**src/rtl/lstm_pkg.sv**
```systemverilog
// ============================================================================
// lstm_pkg : shared types, defaults and the signed clamp for lstm_seq_ctrl
// Rev 1.0
// ============================================================================
`default_nettype none

package lstm_pkg;

  localparam int LSTM_DW = 16;
  localparam int LSTM_FW = 8;
  localparam logic [LSTM_DW-1:0] LSTM_C_CLIP = 16'h0400;

  typedef enum logic [1:0] {
    ST_IDLE = 2'd0,
    ST_EVAL = 2'd1,
    ST_OUT  = 2'd2
  } lstm_state_t;

  // lim is assumed positive; result lies in [-lim, +lim]
  function automatic logic signed [LSTM_DW-1:0] sat_signed(
    input logic signed [LSTM_DW-1:0] v,
    input logic signed [LSTM_DW-1:0] lim
  );
    if (v > lim)
      return lim;
    else if (v < -lim)
      return -lim;
    else
      return v;
  endfunction

endpackage

`default_nettype wire

```
**src/rtl/lstm_cstate_sat.sv**
```systemverilog
// ============================================================================
// lstm_cstate_sat : combinational clamp of the cell state to [-C_CLIP, +C_CLIP]
// Rev 1.0
// ============================================================================
`default_nettype none

module lstm_cstate_sat
  import lstm_pkg::*;
#(
  parameter int                    DATA_WIDTH = LSTM_DW,
  parameter logic [DATA_WIDTH-1:0] C_CLIP     = DATA_WIDTH'(LSTM_C_CLIP)
) (
  input  logic [DATA_WIDTH-1:0] d_in,
  output logic [DATA_WIDTH-1:0] d_out
);

  generate
    if (DATA_WIDTH == LSTM_DW) begin : g_pkg_fn
      assign d_out = sat_signed(d_in, C_CLIP);
    end else begin : g_native
      logic signed [DATA_WIDTH-1:0] lim;
      logic signed [DATA_WIDTH-1:0] v;
      assign lim   = signed'(C_CLIP);
      assign v     = signed'(d_in);
      assign d_out = (v > lim)  ? C_CLIP :
                     (v < -lim) ? unsigned'(-lim) : d_in;
    end
  endgenerate

endmodule

`default_nettype wire

```
**src/rtl/lstm_seq_ctrl.sv**
```systemverilog
// ============================================================================
// lstm_seq_ctrl : runs a combinational LSTM cell over a framed sample stream.
// Optional macro LSTM_CSAT_EN clamps the stored cell state.   Rev 1.0
// ============================================================================
`default_nettype none

module lstm_seq_ctrl
  import lstm_pkg::*;
#(
  parameter int                    DATA_WIDTH  = LSTM_DW,
  parameter int                    FRACT_WIDTH = LSTM_FW,
  parameter int                    CELL_LAT    = 1,
  parameter int                    CNT_W       = 8,
  parameter logic [DATA_WIDTH-1:0] C_CLIP      = DATA_WIDTH'(4 << FRACT_WIDTH)
) (
  input  logic                  clk,
  input  logic                  rst,
  input  logic [DATA_WIDTH-1:0] x_data,
  input  logic                  x_valid,
  output logic                  x_ready,
  input  logic                  x_first,
  input  logic                  x_last,
  output logic [DATA_WIDTH-1:0] cell_x,
  output logic [DATA_WIDTH-1:0] cell_c_in,
  output logic [DATA_WIDTH-1:0] cell_h_in,
  input  logic [DATA_WIDTH-1:0] cell_c_out,
  input  logic [DATA_WIDTH-1:0] cell_h_out,
  output logic [DATA_WIDTH-1:0] h_data,
  output logic [DATA_WIDTH-1:0] c_data,
  output logic                  h_valid,
  input  logic                  h_ready,
  output logic                  h_last,
  output logic [CNT_W-1:0]      step_cnt
);

  localparam int LAT_W = (CELL_LAT < 2) ? 1 : $clog2(CELL_LAT + 1);

  generate
    if (CELL_LAT < 1 || C_CLIP == '0) begin : g_param_chk
      $error("lstm_seq_ctrl: CELL_LAT must be >= 1 and C_CLIP nonzero");
    end
  endgenerate

  lstm_state_t           state;
  logic [DATA_WIDTH-1:0] x_reg;
  logic [DATA_WIDTH-1:0] c_reg;
  logic [DATA_WIDTH-1:0] h_reg;
  logic                  last_reg;
  logic [LAT_W-1:0]      settle;
  logic [CNT_W-1:0]      step_reg;
  logic [DATA_WIDTH-1:0] c_next;
  logic                  accept;

`ifdef LSTM_CSAT_EN
  lstm_cstate_sat #(
    .DATA_WIDTH (DATA_WIDTH),
    .C_CLIP     (C_CLIP)
  ) u_csat (
    .d_in  (cell_c_out),
    .d_out (c_next)
  );
`else
  assign c_next = cell_c_out;
`endif

  assign accept = x_valid && x_ready;

  always_ff @(posedge clk or negedge rst) begin
    if (!rst) begin
      state    <= ST_IDLE;
      x_reg    <= '0;
      c_reg    <= '0;
      h_reg    <= '0;
      last_reg <= 1'b0;
      settle   <= '0;
      step_reg <= '0;
    end else begin
      case (state)
        ST_IDLE: begin
          if (accept) begin
            x_reg    <= x_data;
            last_reg <= x_last;
            if (x_first) begin
              c_reg    <= '0;
              h_reg    <= '0;
              step_reg <= CNT_W'(1);
            end else if (step_reg != '1) begin
              step_reg <= step_reg + CNT_W'(1);
            end
            settle <= LAT_W'(CELL_LAT);
            state  <= ST_EVAL;
          end
        end
        ST_EVAL: begin
          settle <= settle - LAT_W'(1);
          // settle reads 1 on the last of CELL_LAT held cycles
          if (settle == LAT_W'(1)) begin
            c_reg <= c_next;
            h_reg <= cell_h_out;
            state <= ST_OUT;
          end
        end
        ST_OUT: begin
          if (h_ready)
            state <= ST_IDLE;
        end
        default: state <= ST_IDLE;
      endcase
    end
  end

  assign x_ready   = (state == ST_IDLE);
  assign h_valid   = (state == ST_OUT);
  assign h_data    = h_reg;
  assign c_data    = c_reg;
  assign h_last    = last_reg;
  assign step_cnt  = step_reg;
  assign cell_x    = x_reg;
  assign cell_c_in = c_reg;
  assign cell_h_in = h_reg;

endmodule

`default_nettype wire

```
**config.mk**
```make
export PLATFORM = ihp-sg13g2
export DESIGN_NAME = lstm_seq_ctrl
export DESIGN_NICKNAME = d
export VERILOG_FILES = /design/src/rtl/lstm_pkg.sv /design/src/rtl/lstm_cstate_sat.sv /design/src/rtl/lstm_seq_ctrl.sv
export SDC_FILE = /design/constraint.sdc
export NUM_CORES = 1
export LEC_CHECK = 0
export BUFFER_PORTS_ARGS = -buffer_cell sg13g2_buf_2
export CAP_MARGIN = 20
export CORE_ASPECT_RATIO = 0.6
export CORE_UTILIZATION = 43
export DETAILED_ROUTE_END_ITERATION = 7
export PLACE_DENSITY_LB_ADDON = 0.2
export REMOVE_ABC_BUFFERS = 1
export SYNTH_ARGS = -nofsm -noshare
export SYNTH_HDL_FRONTEND = slang
export SYNTH_SLANG_ARGS = --single-unit
```
**constraint.sdc**
```tcl
create_clock -name clk -period 1 [get_ports clk]
set_clock_uncertainty 0.2 [all_clocks]
set_input_delay 0.2 -clock clk [delete_from_list [all_inputs] [get_ports clk]]
set_output_delay 0.2 -clock clk [all_outputs]
set_load 0.01 [all_outputs]
```
==> metrics.txt, run 1 <==
status=finished with violations; failing checks=max-fanout violations, negative setup slack; num ports=145; max-fanout violation count=1; most common flop cell mapped by yosys=dfrbpq_1; Top delay family on crit path=compound AO/OA/AOI/OAI gates; critical path's largest stage delay=0.21 ns; post-synth cell types=24; DR top layer=Metal5; Bufs on Longest Clock Path=2; post-synth top area cell=dfrbpq_1; top cells by area, synth=dfrbpq_1, nand2_1, o21ai_1; Worst setup SP type=register; CP max-delay cell=dfrbpq_2; TritonRoute pass-1 iters=4; Syn Inst Count=275; element type at the critical path end=register; clock root buffer=buf_4; synthesized area=4980 sq um; Die Wd=174 um; Max-cap violations=0; top cell type's share of synthesized area=0.591; post-layout min period=1.23 ns; Metal3 wire len=7.47 mm; register area share after synthesis=0.591; DR iter-0 viols=232; peak supply drop=10.6 mV; DR vias/cell=5.72; nets=613; worst-path cell chain=buf_1 > nand2_1 > a21o_1 > buf_8 > buf_16 > o21ai_1; RSZ-0062 raised after global routing=true; largest net degree at the start of global routing=17; initial antenna violation count=0; leading cell types by count after synthesis=nand2_1, dfrbpq_1, buf_1, o21ai_1, mux2_1; critical path arrival=1.20 ns; Final WS setup=-0.234 ns; type of the most critical hold path=in2reg; CTS buffer count=17; Buf/Inv on CP=3; clk slew on worst S/H paths=0.03 ns; Pwr Total=12.5 mW; routed wire length=18.7 mm; CP Launch Point=state[0]; I/O Buffers=144; Max Fclk=0.810 GHz; final hold vios=0; n_diodes=0; core area=11,000 sq um; Pins Over Slew Limit=0; layout cell share with drive strength beyond 1=0.483; DR WL/cell=33.2 um; vias in the first global route=3,078; Syn Area/Cell=18.1 sq um; clk sink count=60; CTS tree=built; GP Congestion=0.584; CP max FO=6; FP Rows=21; area grow syn2layout=97.1%; setup violators final=142; Initial Utilization=0.454; Fill cells=263; YS warnings=1; most common cell in the netlist=nand2_1; Slew HR=0.912; Die Footprint=20,600 sq um; reg2reg start=state[0]; global-route wire length before repair=23.3 mm; DP Worst Slack=-0.176 ns; PD cells=1280 nW/um^2; Clock Latency Late Sink=0.33 ns; routed wl Metal4=1.33 mm; Req. time, crit path=0.97 ns; Pleak=228 nW; Die H=118 um; number of synthesized register bits=60; Final period util=1.23; DP Wirelength=9.44 mm; Post-route DRC=0; post-route ant nets=0; Worst-Margin Slew=0.221 ns; gr ovfl total=0; n_taps=0; H-tree Lvls=4; worst hold start=x_first; Metal2 wire length=9.75 mm; WS Path Type=reg2reg; gr usage total=0.104; routed vias=3,208
-- state kept, by name (all words and copies together), names as in the netlist --
register	count
c_data	16
cell_h_in	16
cell_x	16
step_cnt	8
state	2
h_last	1
settle	1
-- layout by cell type (no fill, tap or decap) --
| cell type | Yosys | layout |
|---|---|---|
| buf_8 | 3 | 98 |
| buf_2 | 1 | 91 |
| buf_1 | 35 | 73 |
| nand2_1 | 71 | 56 |
| dlygate4sd3_1 | 0 | 53 |
| dfrbpq_2 | 0 | 44 |
| o21ai_1 | 35 | 35 |
| mux2_1 | 17 | 17 |
| dfrbpq_1 | 60 | 16 |
| nand2_2 | 0 | 15 |
| buf_16 | 0 | 12 |
| inv_1 | 5 | 9 |
| a21o_1 | 6 | 6 |
| nand3_1 | 5 | 5 |
| a21oi_1 | 7 | 4 |
| a21oi_2 | 0 | 3 |
| nor2_1 | 3 | 3 |
| a22oi_1 | 3 | 3 |
| and2_1 | 4 | 3 |
| nor2b_2 | 1 | 2 |
| nor2b_1 | 3 | 2 |
| nand2b_1 | 2 | 2 |
| buf_4 | 8 | 2 |
| nor2_2 | 1 | 1 |
| nand3b_1 | 1 | 1 |
| and2_2 | 0 | 1 |
| nor3_2 | 1 | 1 |
| and4_1 | 1 | 1 |
| or4_2 | 1 | 1 |
| a221oi_1 | 1 | 1 |
-- power by group --
group,internal [mW],switching [mW]
Sequential,4.42,0.492
Combinational,3.56,2.09
Clock,1.21,0.738
Total,9.19,3.32
-- timing repair --
action / 4_1_cts / 5_1_grt
setup buffers: 41 / 23
endpoints found under the setup margin: 148 / 150
hold buffers: 53 / 0
pin swaps: 39 / 3
gates resized for setup: 124 / 47
hold endpoints to repair: 58 / 0
-- final timing paths --
| kind | cells past startpoint | end | slack, ns |
|---|---|---|---|
| setup / recovery | 6 | cell_h_in[12] | -0.23 |
| hold / removal | 4 | step_cnt[6] | 0.05 |
| setup reg to reg | 6 | cell_h_in[12] | -0.23 |
| hold reg to reg | 2 | cell_h_in[2] | 0.11 |
| max in group asynchronous | 4 | c_data[11] | 0.03 |
| min in group asynchronous | 3 | cell_x[6] | 0.35 |
-- worst min-delay path, delay by kind of cell --
kind,cells,cell delay [ns]
compound gates,2,0.15
buf+inv,2,0.20
-- layer usage --
metal | vias to the layer above | GRT usage
Metal1 | 1499 | -
Metal3 | 179 | 0.154
Metal2 | 1517 | 0.274
Metal4 | 13 | 0.00450
Metal5 | - | 0
-- kinds of logic after synthesis --
logic type | Yosys count | synth area share
compound gates | 52 | 0.101
buf+inv | 52 | 0.0959
flops | 60 | 0.591
simple gates | 94 | 0.150
mux | 17 | 0.0620
-- metrics by stage --
step | setup TNS, ns | util | cell area, sq um | hold slack (ns) | std cells
after floorplan | -24.68 | - | 4530 | 0.0793 | 228
after global placement | -4.56 | 0.592 | 6500 | 0.0826 | 423
after detailed placement | -6.16 | 0.592 | 6500 | 0.0894 | 423
after CTS | -9.31 | 0.836 | 9170 | 0.0280 | 538
after global routing | -17.19 | 0.894 | 9810 | 0.0346 | 561
final | -10.54 | 0.894 | 9810 | 0.0493 | 561
-- final cells by class --
| cell class | count | area (sq um) | area share |
|---|---|---|---|
| timing repair buffer | 312 | 4710 | 0.480 |
| sequential | 60 | 3020 | 0.308 |
| multi-input combinational | 163 | 1640 | 0.167 |
| clock buffer | 17 | 392 | 0.0399 |
| inverter | 5 | 27.2 | 0.00277 |
| clock inverter | 4 | 21.8 | 0.00222 |
Power figures use the tool's default switching activity.
==> inputs of run 2 (changes only) <==
--- a/config.mk
+++ b/config.mk
@@ -5,13 +5,15 @@
 export SDC_FILE = /design/constraint.sdc
 export NUM_CORES = 1
 export LEC_CHECK = 0
-export BUFFER_PORTS_ARGS = -buffer_cell sg13g2_buf_2
+export ABC_AREA = 1
 export CAP_MARGIN = 20
 export CORE_ASPECT_RATIO = 0.6
-export CORE_UTILIZATION = 43
+export CORE_UTILIZATION = 55
 export DETAILED_ROUTE_END_ITERATION = 7
+export DONT_BUFFER_PORTS = 1
 export PLACE_DENSITY_LB_ADDON = 0.2
 export REMOVE_ABC_BUFFERS = 1
 export SYNTH_ARGS = -nofsm -noshare
 export SYNTH_HDL_FRONTEND = slang
+export SYNTH_HIERARCHICAL = 1
 export SYNTH_SLANG_ARGS = --single-unit
==> run 2 against run 1 <==
- total power decreased by 26%
- die area decreased by 17%
- sequential share of layout area increased by 12 points
- critical path type unchanged
- critical endpoint is now cell_h_in[8]
- the flow finishes with violations (negative hold slack, max-fanout violations, negative setup slack)
- largest power group is now sequential cells
==> metrics.txt, run 2 <==
status=finished with violations; failing checks=negative hold slack, max-fanout violations, negative setup slack; number of synthesized register bits=60; routed wl Metal4=318 um; placed cells=296; I/O Buffers=0; CP max-delay cell=dfrbpq_2; gr usage total=0.0871; peak supply drop=14.1 mV; GR Util Metal2=0.208; commonest non-fill, non-tap cells in the layout=dlygate4sd3_1, inv_1, nand3_1; nets=437; vias in the first global route=2,391; type of the most critical hold path=in2async; max-fanout violation count=1; cell mode on critical path=nand2_2; post-route cell area=6990 sq um; largest net degree at the start of global routing=61; post-synth cell types=20; Min Hold Slack=-0.224 ns; Worst-Margin Slew=0.185 ns; DP Wirelength=6.74 mm; Placed Area=5030 sq um; H-tree Lvls=4; clk sink count=60; Metal3 wire len=4.85 mm; routed wire length=11.2 mm; Syn Inst Count=285; most common cell after layout, fill and taps aside=dlygate4sd3_1; n_diodes=0; GR Util Metal3=0.142; Worst setup SP type=register; global-route wire length before repair=16.5 mm; DP Worst Slack=-0.200 ns; Max-cap violations=0; DR iter-0 viols=162; Metal2 wire length=6.07 mm; FP Rows=19; Die Wd=158 um; post-layout min period=1.27 ns; TritonRoute pass-1 iters=4; critical path arrival=1.25 ns; Final WS setup=-0.268 ns; leading cell types by count after synthesis=dfrbpq_1, inv_1, nand3_1; layout cell share with drive strength beyond 1=0.322; Pins Over Slew Limit=0; final hold vios=63; setup violators final=50; RSZ-0062 raised after global routing=true; routed vias=2,237; Clock Latency Late Sink=0.33 ns; clock root buffer=buf_4; clk slew on worst S/H paths=0.03 ns; top cell type's share of synthesized area=0.591; Switching Fraction=0.243; Post-Layout Cell Count=385; most common cell in the netlist=dfrbpq_1; Max Fclk=0.789 GHz; post-route ant nets=0; initial antenna violation count=0; Die H=109 um; Bufs on Longest Clock Path=2; WS Path Type=reg2reg; Pleak=192 nW; clock share of power=0.205; DR WL/cell=29.2 um; register area share after synthesis=0.591; Seq pwr share=0.524; element type at the critical path end=register; Die Footprint=17,100 sq um; Sw Pwr=2.26 mW; critical path's largest stage delay=0.20 ns; final core utilization=0.795; gr ovfl total=0; Top delay family on crit path=buffers and inverters; num ports=145; CTS tree=built; area grow syn2layout=40.5%; YS warnings=3; DR vias/cell=5.81; GRT busiest layer=Metal2; CP max FO=8; synthesized area=4970 sq um; Post-route DRC=0; CTS buffer count=17; n_taps=0; Syn Area/Cell=17.4 sq um; PD cells=1330 nW/um^2; worst-path cell chain=inv_4 > nand2_2 > inv_2 > nand2_2 > a22oi_1 > buf_2 > buf_8 > buf_16 > nand3_1 > o21ai_1; Initial Utilization=0.566; top cells by area, synth=dfrbpq_1, nand3_1, mux2_1; Int Pwr=7.05 mW; Req. time, crit path=0.98 ns; Final period util=1.27; CTS Hold Bufs=52; Buf/Inv on CP=5; Comb power frac=0.270; GP Congestion=0.554; Metal4 Use GR=0.00490; core area=8790 sq um; most common flop cell mapped by yosys=dfrbpq_1; post-synth top area cell=dfrbpq_1; Slew HR=0.926
==> run 2: cell types whose count changed in the layout (fill, tap and decap cells not counted), sizes merged, moves of 2 or more <==
cell   previous run  this run
a21o              6         1
nor2b             4         0
nand3             5        40
o21ai            35        33
nor3              1         5
and2              4         0
nor2              4        12
a21oi             7         0
nand2            71        24
inv               9        47
buf             276        89
==> run 2: metrics by stage <==
step / total power, mW / TNS [ns] / hold WS, ns
3_5_place_dp: 6.34 / -8.84 / 0.0895
2_1_floorplan: 6.50 / -70.69 / 0.0792
5_1_grt: 9.72 / -11.99 / -0.237
3_3_place_gp: 6.31 / -7.66 / 0.0948
4_1_cts: 8.93 / -7.08 / -0.220
6_report: 9.31 / -9.06 / -0.224
==> run 2: logic make-up after synthesis <==
| logic type | share of synthesized area |
|---|---|
| muxes | 0.0620 |
| DFF | 0.591 |
| AOI/OAI and AO/OA | 0.0671 |
| and+or+nand+nor | 0.146 |
| buffers and inverters | 0.134 |
==> run 2: power by group through the flow <==
stage,Sequential (mW),Combinational [mW],Clock (mW)
floorplan,5.52,0.986,0
global placement,4.85,1.46,0
detailed placement,4.83,1.52,0
CTS,4.84,2.17,1.92
global route,4.98,2.72,2.02
finish,4.88,2.52,1.91
==> run 2: final timing paths <==
path	from	to	slack, ns	depth (start not counted)
worst max-delay path	state[1]	cell_h_in[8]	-0.27	10
worst min-delay path	rst	cell_x[4]	-0.22	0
worst max register to register	state[1]	cell_h_in[8]	-0.27	10
worst min register to register	c_data[1]	c_data[1]	0.13	2
max in group asynchronous	rst	c_data[8]	0.78	0
min in group clk	x_valid	state[0]	-0.10	3
==> run 2: metal layers <==
metal	vias to the layer above	share of wire
Metal1	1137	-
Metal5	-	0.00036
Metal3	56	0.43
Metal2	1042	0.54
Metal4	2	0.028
==> run 2: repair_timing <==
| item | CTS | global route |
|---|---|---|
| hold endpoints to repair | 119 | 63 |
| endpoints found under the setup margin | 67 | 133 |
| setup buffers | 13 | 9 |
| pin swaps | 0 | 9 |
| gates resized for setup | 56 | 57 |
==> run 2: cell type report <==
class	count	area [sq um]
flip-flops and latches	60	3010
repair buffers	124	1900
fillers	309	1810
multi-input cells	137	1420
clock buffers	17	392
inverters	43	245
clock inverters	4	21.8
==> inputs of run 3 (changes only) <==
--- a/config.mk
+++ b/config.mk
@@ -5,7 +5,6 @@
 export SDC_FILE = /design/constraint.sdc
 export NUM_CORES = 1
 export LEC_CHECK = 0
-export ABC_AREA = 1
 export CAP_MARGIN = 20
 export CORE_ASPECT_RATIO = 0.6
 export CORE_UTILIZATION = 55
==> run 3 against run 2 <==
- the flow still finishes with violations (negative hold slack, max-fanout violations, negative setup slack)
- critical path type is now reg2out
- critical endpoint is now h_valid
- clock power is essentially flat
- final cell count down 5.5%
- via count rose by 1.3%
- setup slack got worse by 0.0059 ns
- largest power group unchanged
- first-iteration DRC count fell by 30%
- worst hold slack got worse by 0.0045 ns
==> metrics.txt, run 3 <==
RSZ-0062 raised after global routing=true; routed wire length=12.1 mm; vias in the first global route=2,358; Bufs on Longest Clock Path=2; Slew HR=0.925; YS warnings=3; Initial Utilization=0.566; gr usage total=0.0932; Post-Layout Cell Count=364; n_taps=0; clock root buffer=buf_4; post-synth cell types=24; peak supply drop=26.7 mV; Syn Inst Count=275; Fill cells=267; GP Congestion=0.492; Die H=109 um; num ports=145; Die Footprint=17,200 sq um; Pleak=192 nW; TritonRoute pass-1 iters=4; n_diodes=0; sum of negative setup slack=-8.84 ns; clk sink count=60; critical path arrival=0.87 ns; initial antenna violation count=0; type of the most critical hold path=in2async; final core utilization=0.813; H-tree Lvls=4; CTS buffer count=17; clk slew on worst S/H paths=0.03 ns; DR vias/cell=6.23; worst-path cell chain=buf_8 > nor2b_2 > buf_1 > buf_2; global-route wire length before repair=17.7 mm; element type at the critical path end=primary output; most common cell in the netlist=nand2_1; Clock Latency Late Sink=0.33 ns; FP Rows=19; Worst setup SP type=register; DR WL/cell=33.2 um; I/O Buffers=0; commonest non-fill, non-tap cells in the layout=dlygate4sd3_1, nand2_1, buf_8; setup violators final=67; post-route ant nets=0; most common cell after layout, fill and taps aside=dlygate4sd3_1; Post-route DRC=0; Die Wd=158 um; post-route cell area=7140 sq um; routed vias=2,266; Placed Area=4970 sq um; most common flop cell mapped by yosys=dfrbpq_1; Req. time, crit path=0.60 ns; failing checks=negative hold slack, max-fanout violations, negative setup slack; Max Fclk=0.785 GHz; CTS tree=built; CTS Hold Bufs=52; post-layout min period=1.27 ns; DP Worst Slack=-0.122 ns; core area=8790 sq um; DR iter-0 viols=114; max-fanout violation count=1; top cell type's share of synthesized area=0.591; Max-cap violations=0; post-synth top area cell=dfrbpq_1; PD cells=1430 nW/um^2; leading cell types by count after synthesis=nand2_1, dfrbpq_1, buf_1, o21ai_1, mux2_1; area grow syn2layout=43.5%; Pins Over Slew Limit=0; synthesized area=4980 sq um; register area share after synthesis=0.591; critical path's largest stage delay=0.20 ns; final hold vios=60; Worst-Margin Slew=0.189 ns; DP Wirelength=6.80 mm; CP max FO=3; Pwr Total=10.2 mW; layout cell share with drive strength beyond 1=0.376; placed cells=270; Min Hold Slack=-0.229 ns; gr ovfl total=0; top cells by area, synth=dfrbpq_1, nand2_1, o21ai_1; CP max-delay cell=dfrbpq_2; Syn Area/Cell=18.1 sq um; number of synthesized register bits=60; WS Path Type=reg2out; largest net degree at the start of global routing=61; status=finished with violations; nets=416; Final WS setup=-0.274 ns; Final period util=1.27
[run 3: changes by cell type after synthesis, moves of 3 or more]
cell,change
nand2_1,+50
a21o_1,+5
inv_2,-3
a21oi_1,+7
nor2_1,-8
nand2_2,-3
nand3_1,-35
nor3_1,-4
nor2b_1,+3
and2_1,+4
inv_1,-35
[run 3: report_power, final]
part	switching [mW]	internal, mW
sequential	0.628	4.40
combinational	1.23	2.00
clock	0.719	1.21
total	2.58	7.62
[run 3: logic make-up (layout without fill, tap and decap cells)]
family | count (synthesis) | after routing | share of synthesized area
and+or+nand+nor | 94 | 94 | 0.150
AOI/OAI and AO/OA | 52 | 52 | 0.101
buffers and inverters | 52 | 141 | 0.0959
DFF | 60 | 60 | 0.591
muxes | 17 | 17 | 0.0620
[run 3: layer usage]
layer / up-vias / part of all wire / wire length (um) / track usage
Metal3: 43 / 0.43 / 5190 / 0.144
Metal1: 1103 / - / - / -
Metal2: 1120 / 0.55 / 6680 / 0.237
Metal5: - / 0 / 0 / 0
Metal4: 0 / 0.017 / 204 / 0.000516
[run 3: final timing paths]
path	startpoint	end	slack, ns	cells past startpoint
max in group asynchronous	rst	cell_x[15]	0.79	0
min in group clk	x_first	c_data[6]	0.07	4
worst max-delay path	state[1]	h_valid	-0.27	4
worst min-delay path	rst	cell_h_in[12]	-0.23	0
worst max register to register	state[1]	c_data[11]	-0.18	6
worst min register to register	cell_h_in[2]	cell_h_in[2]	0.12	2
[run 3: timing repair]
item / 4_1_cts / 5_1_grt
endpoints found under the setup margin: 68 / 135
resized for setup: 92 / 39
pin swaps: 41 / 6
setup buffers: 16 / 5
endpoints found under the hold margin: 120 / 60
[run 3: area by class of cell]
type	instances	area, sq um	area share
Sequential cell	60	3010	0.421
Timing Repair Buffer	115	2020	0.283
Multi-Input combinational cell	163	1670	0.234
Clock buffer	17	392	0.0549
Inverter	5	27.2	0.00381
Clock inverter	4	21.8	0.00305
[run 3: critical path, delay by kind of cell (launching register included)]
kind          cells  cell delay, ns
buf+inv           3            0.23
simple gates      1            0.11
flops             1            0.20
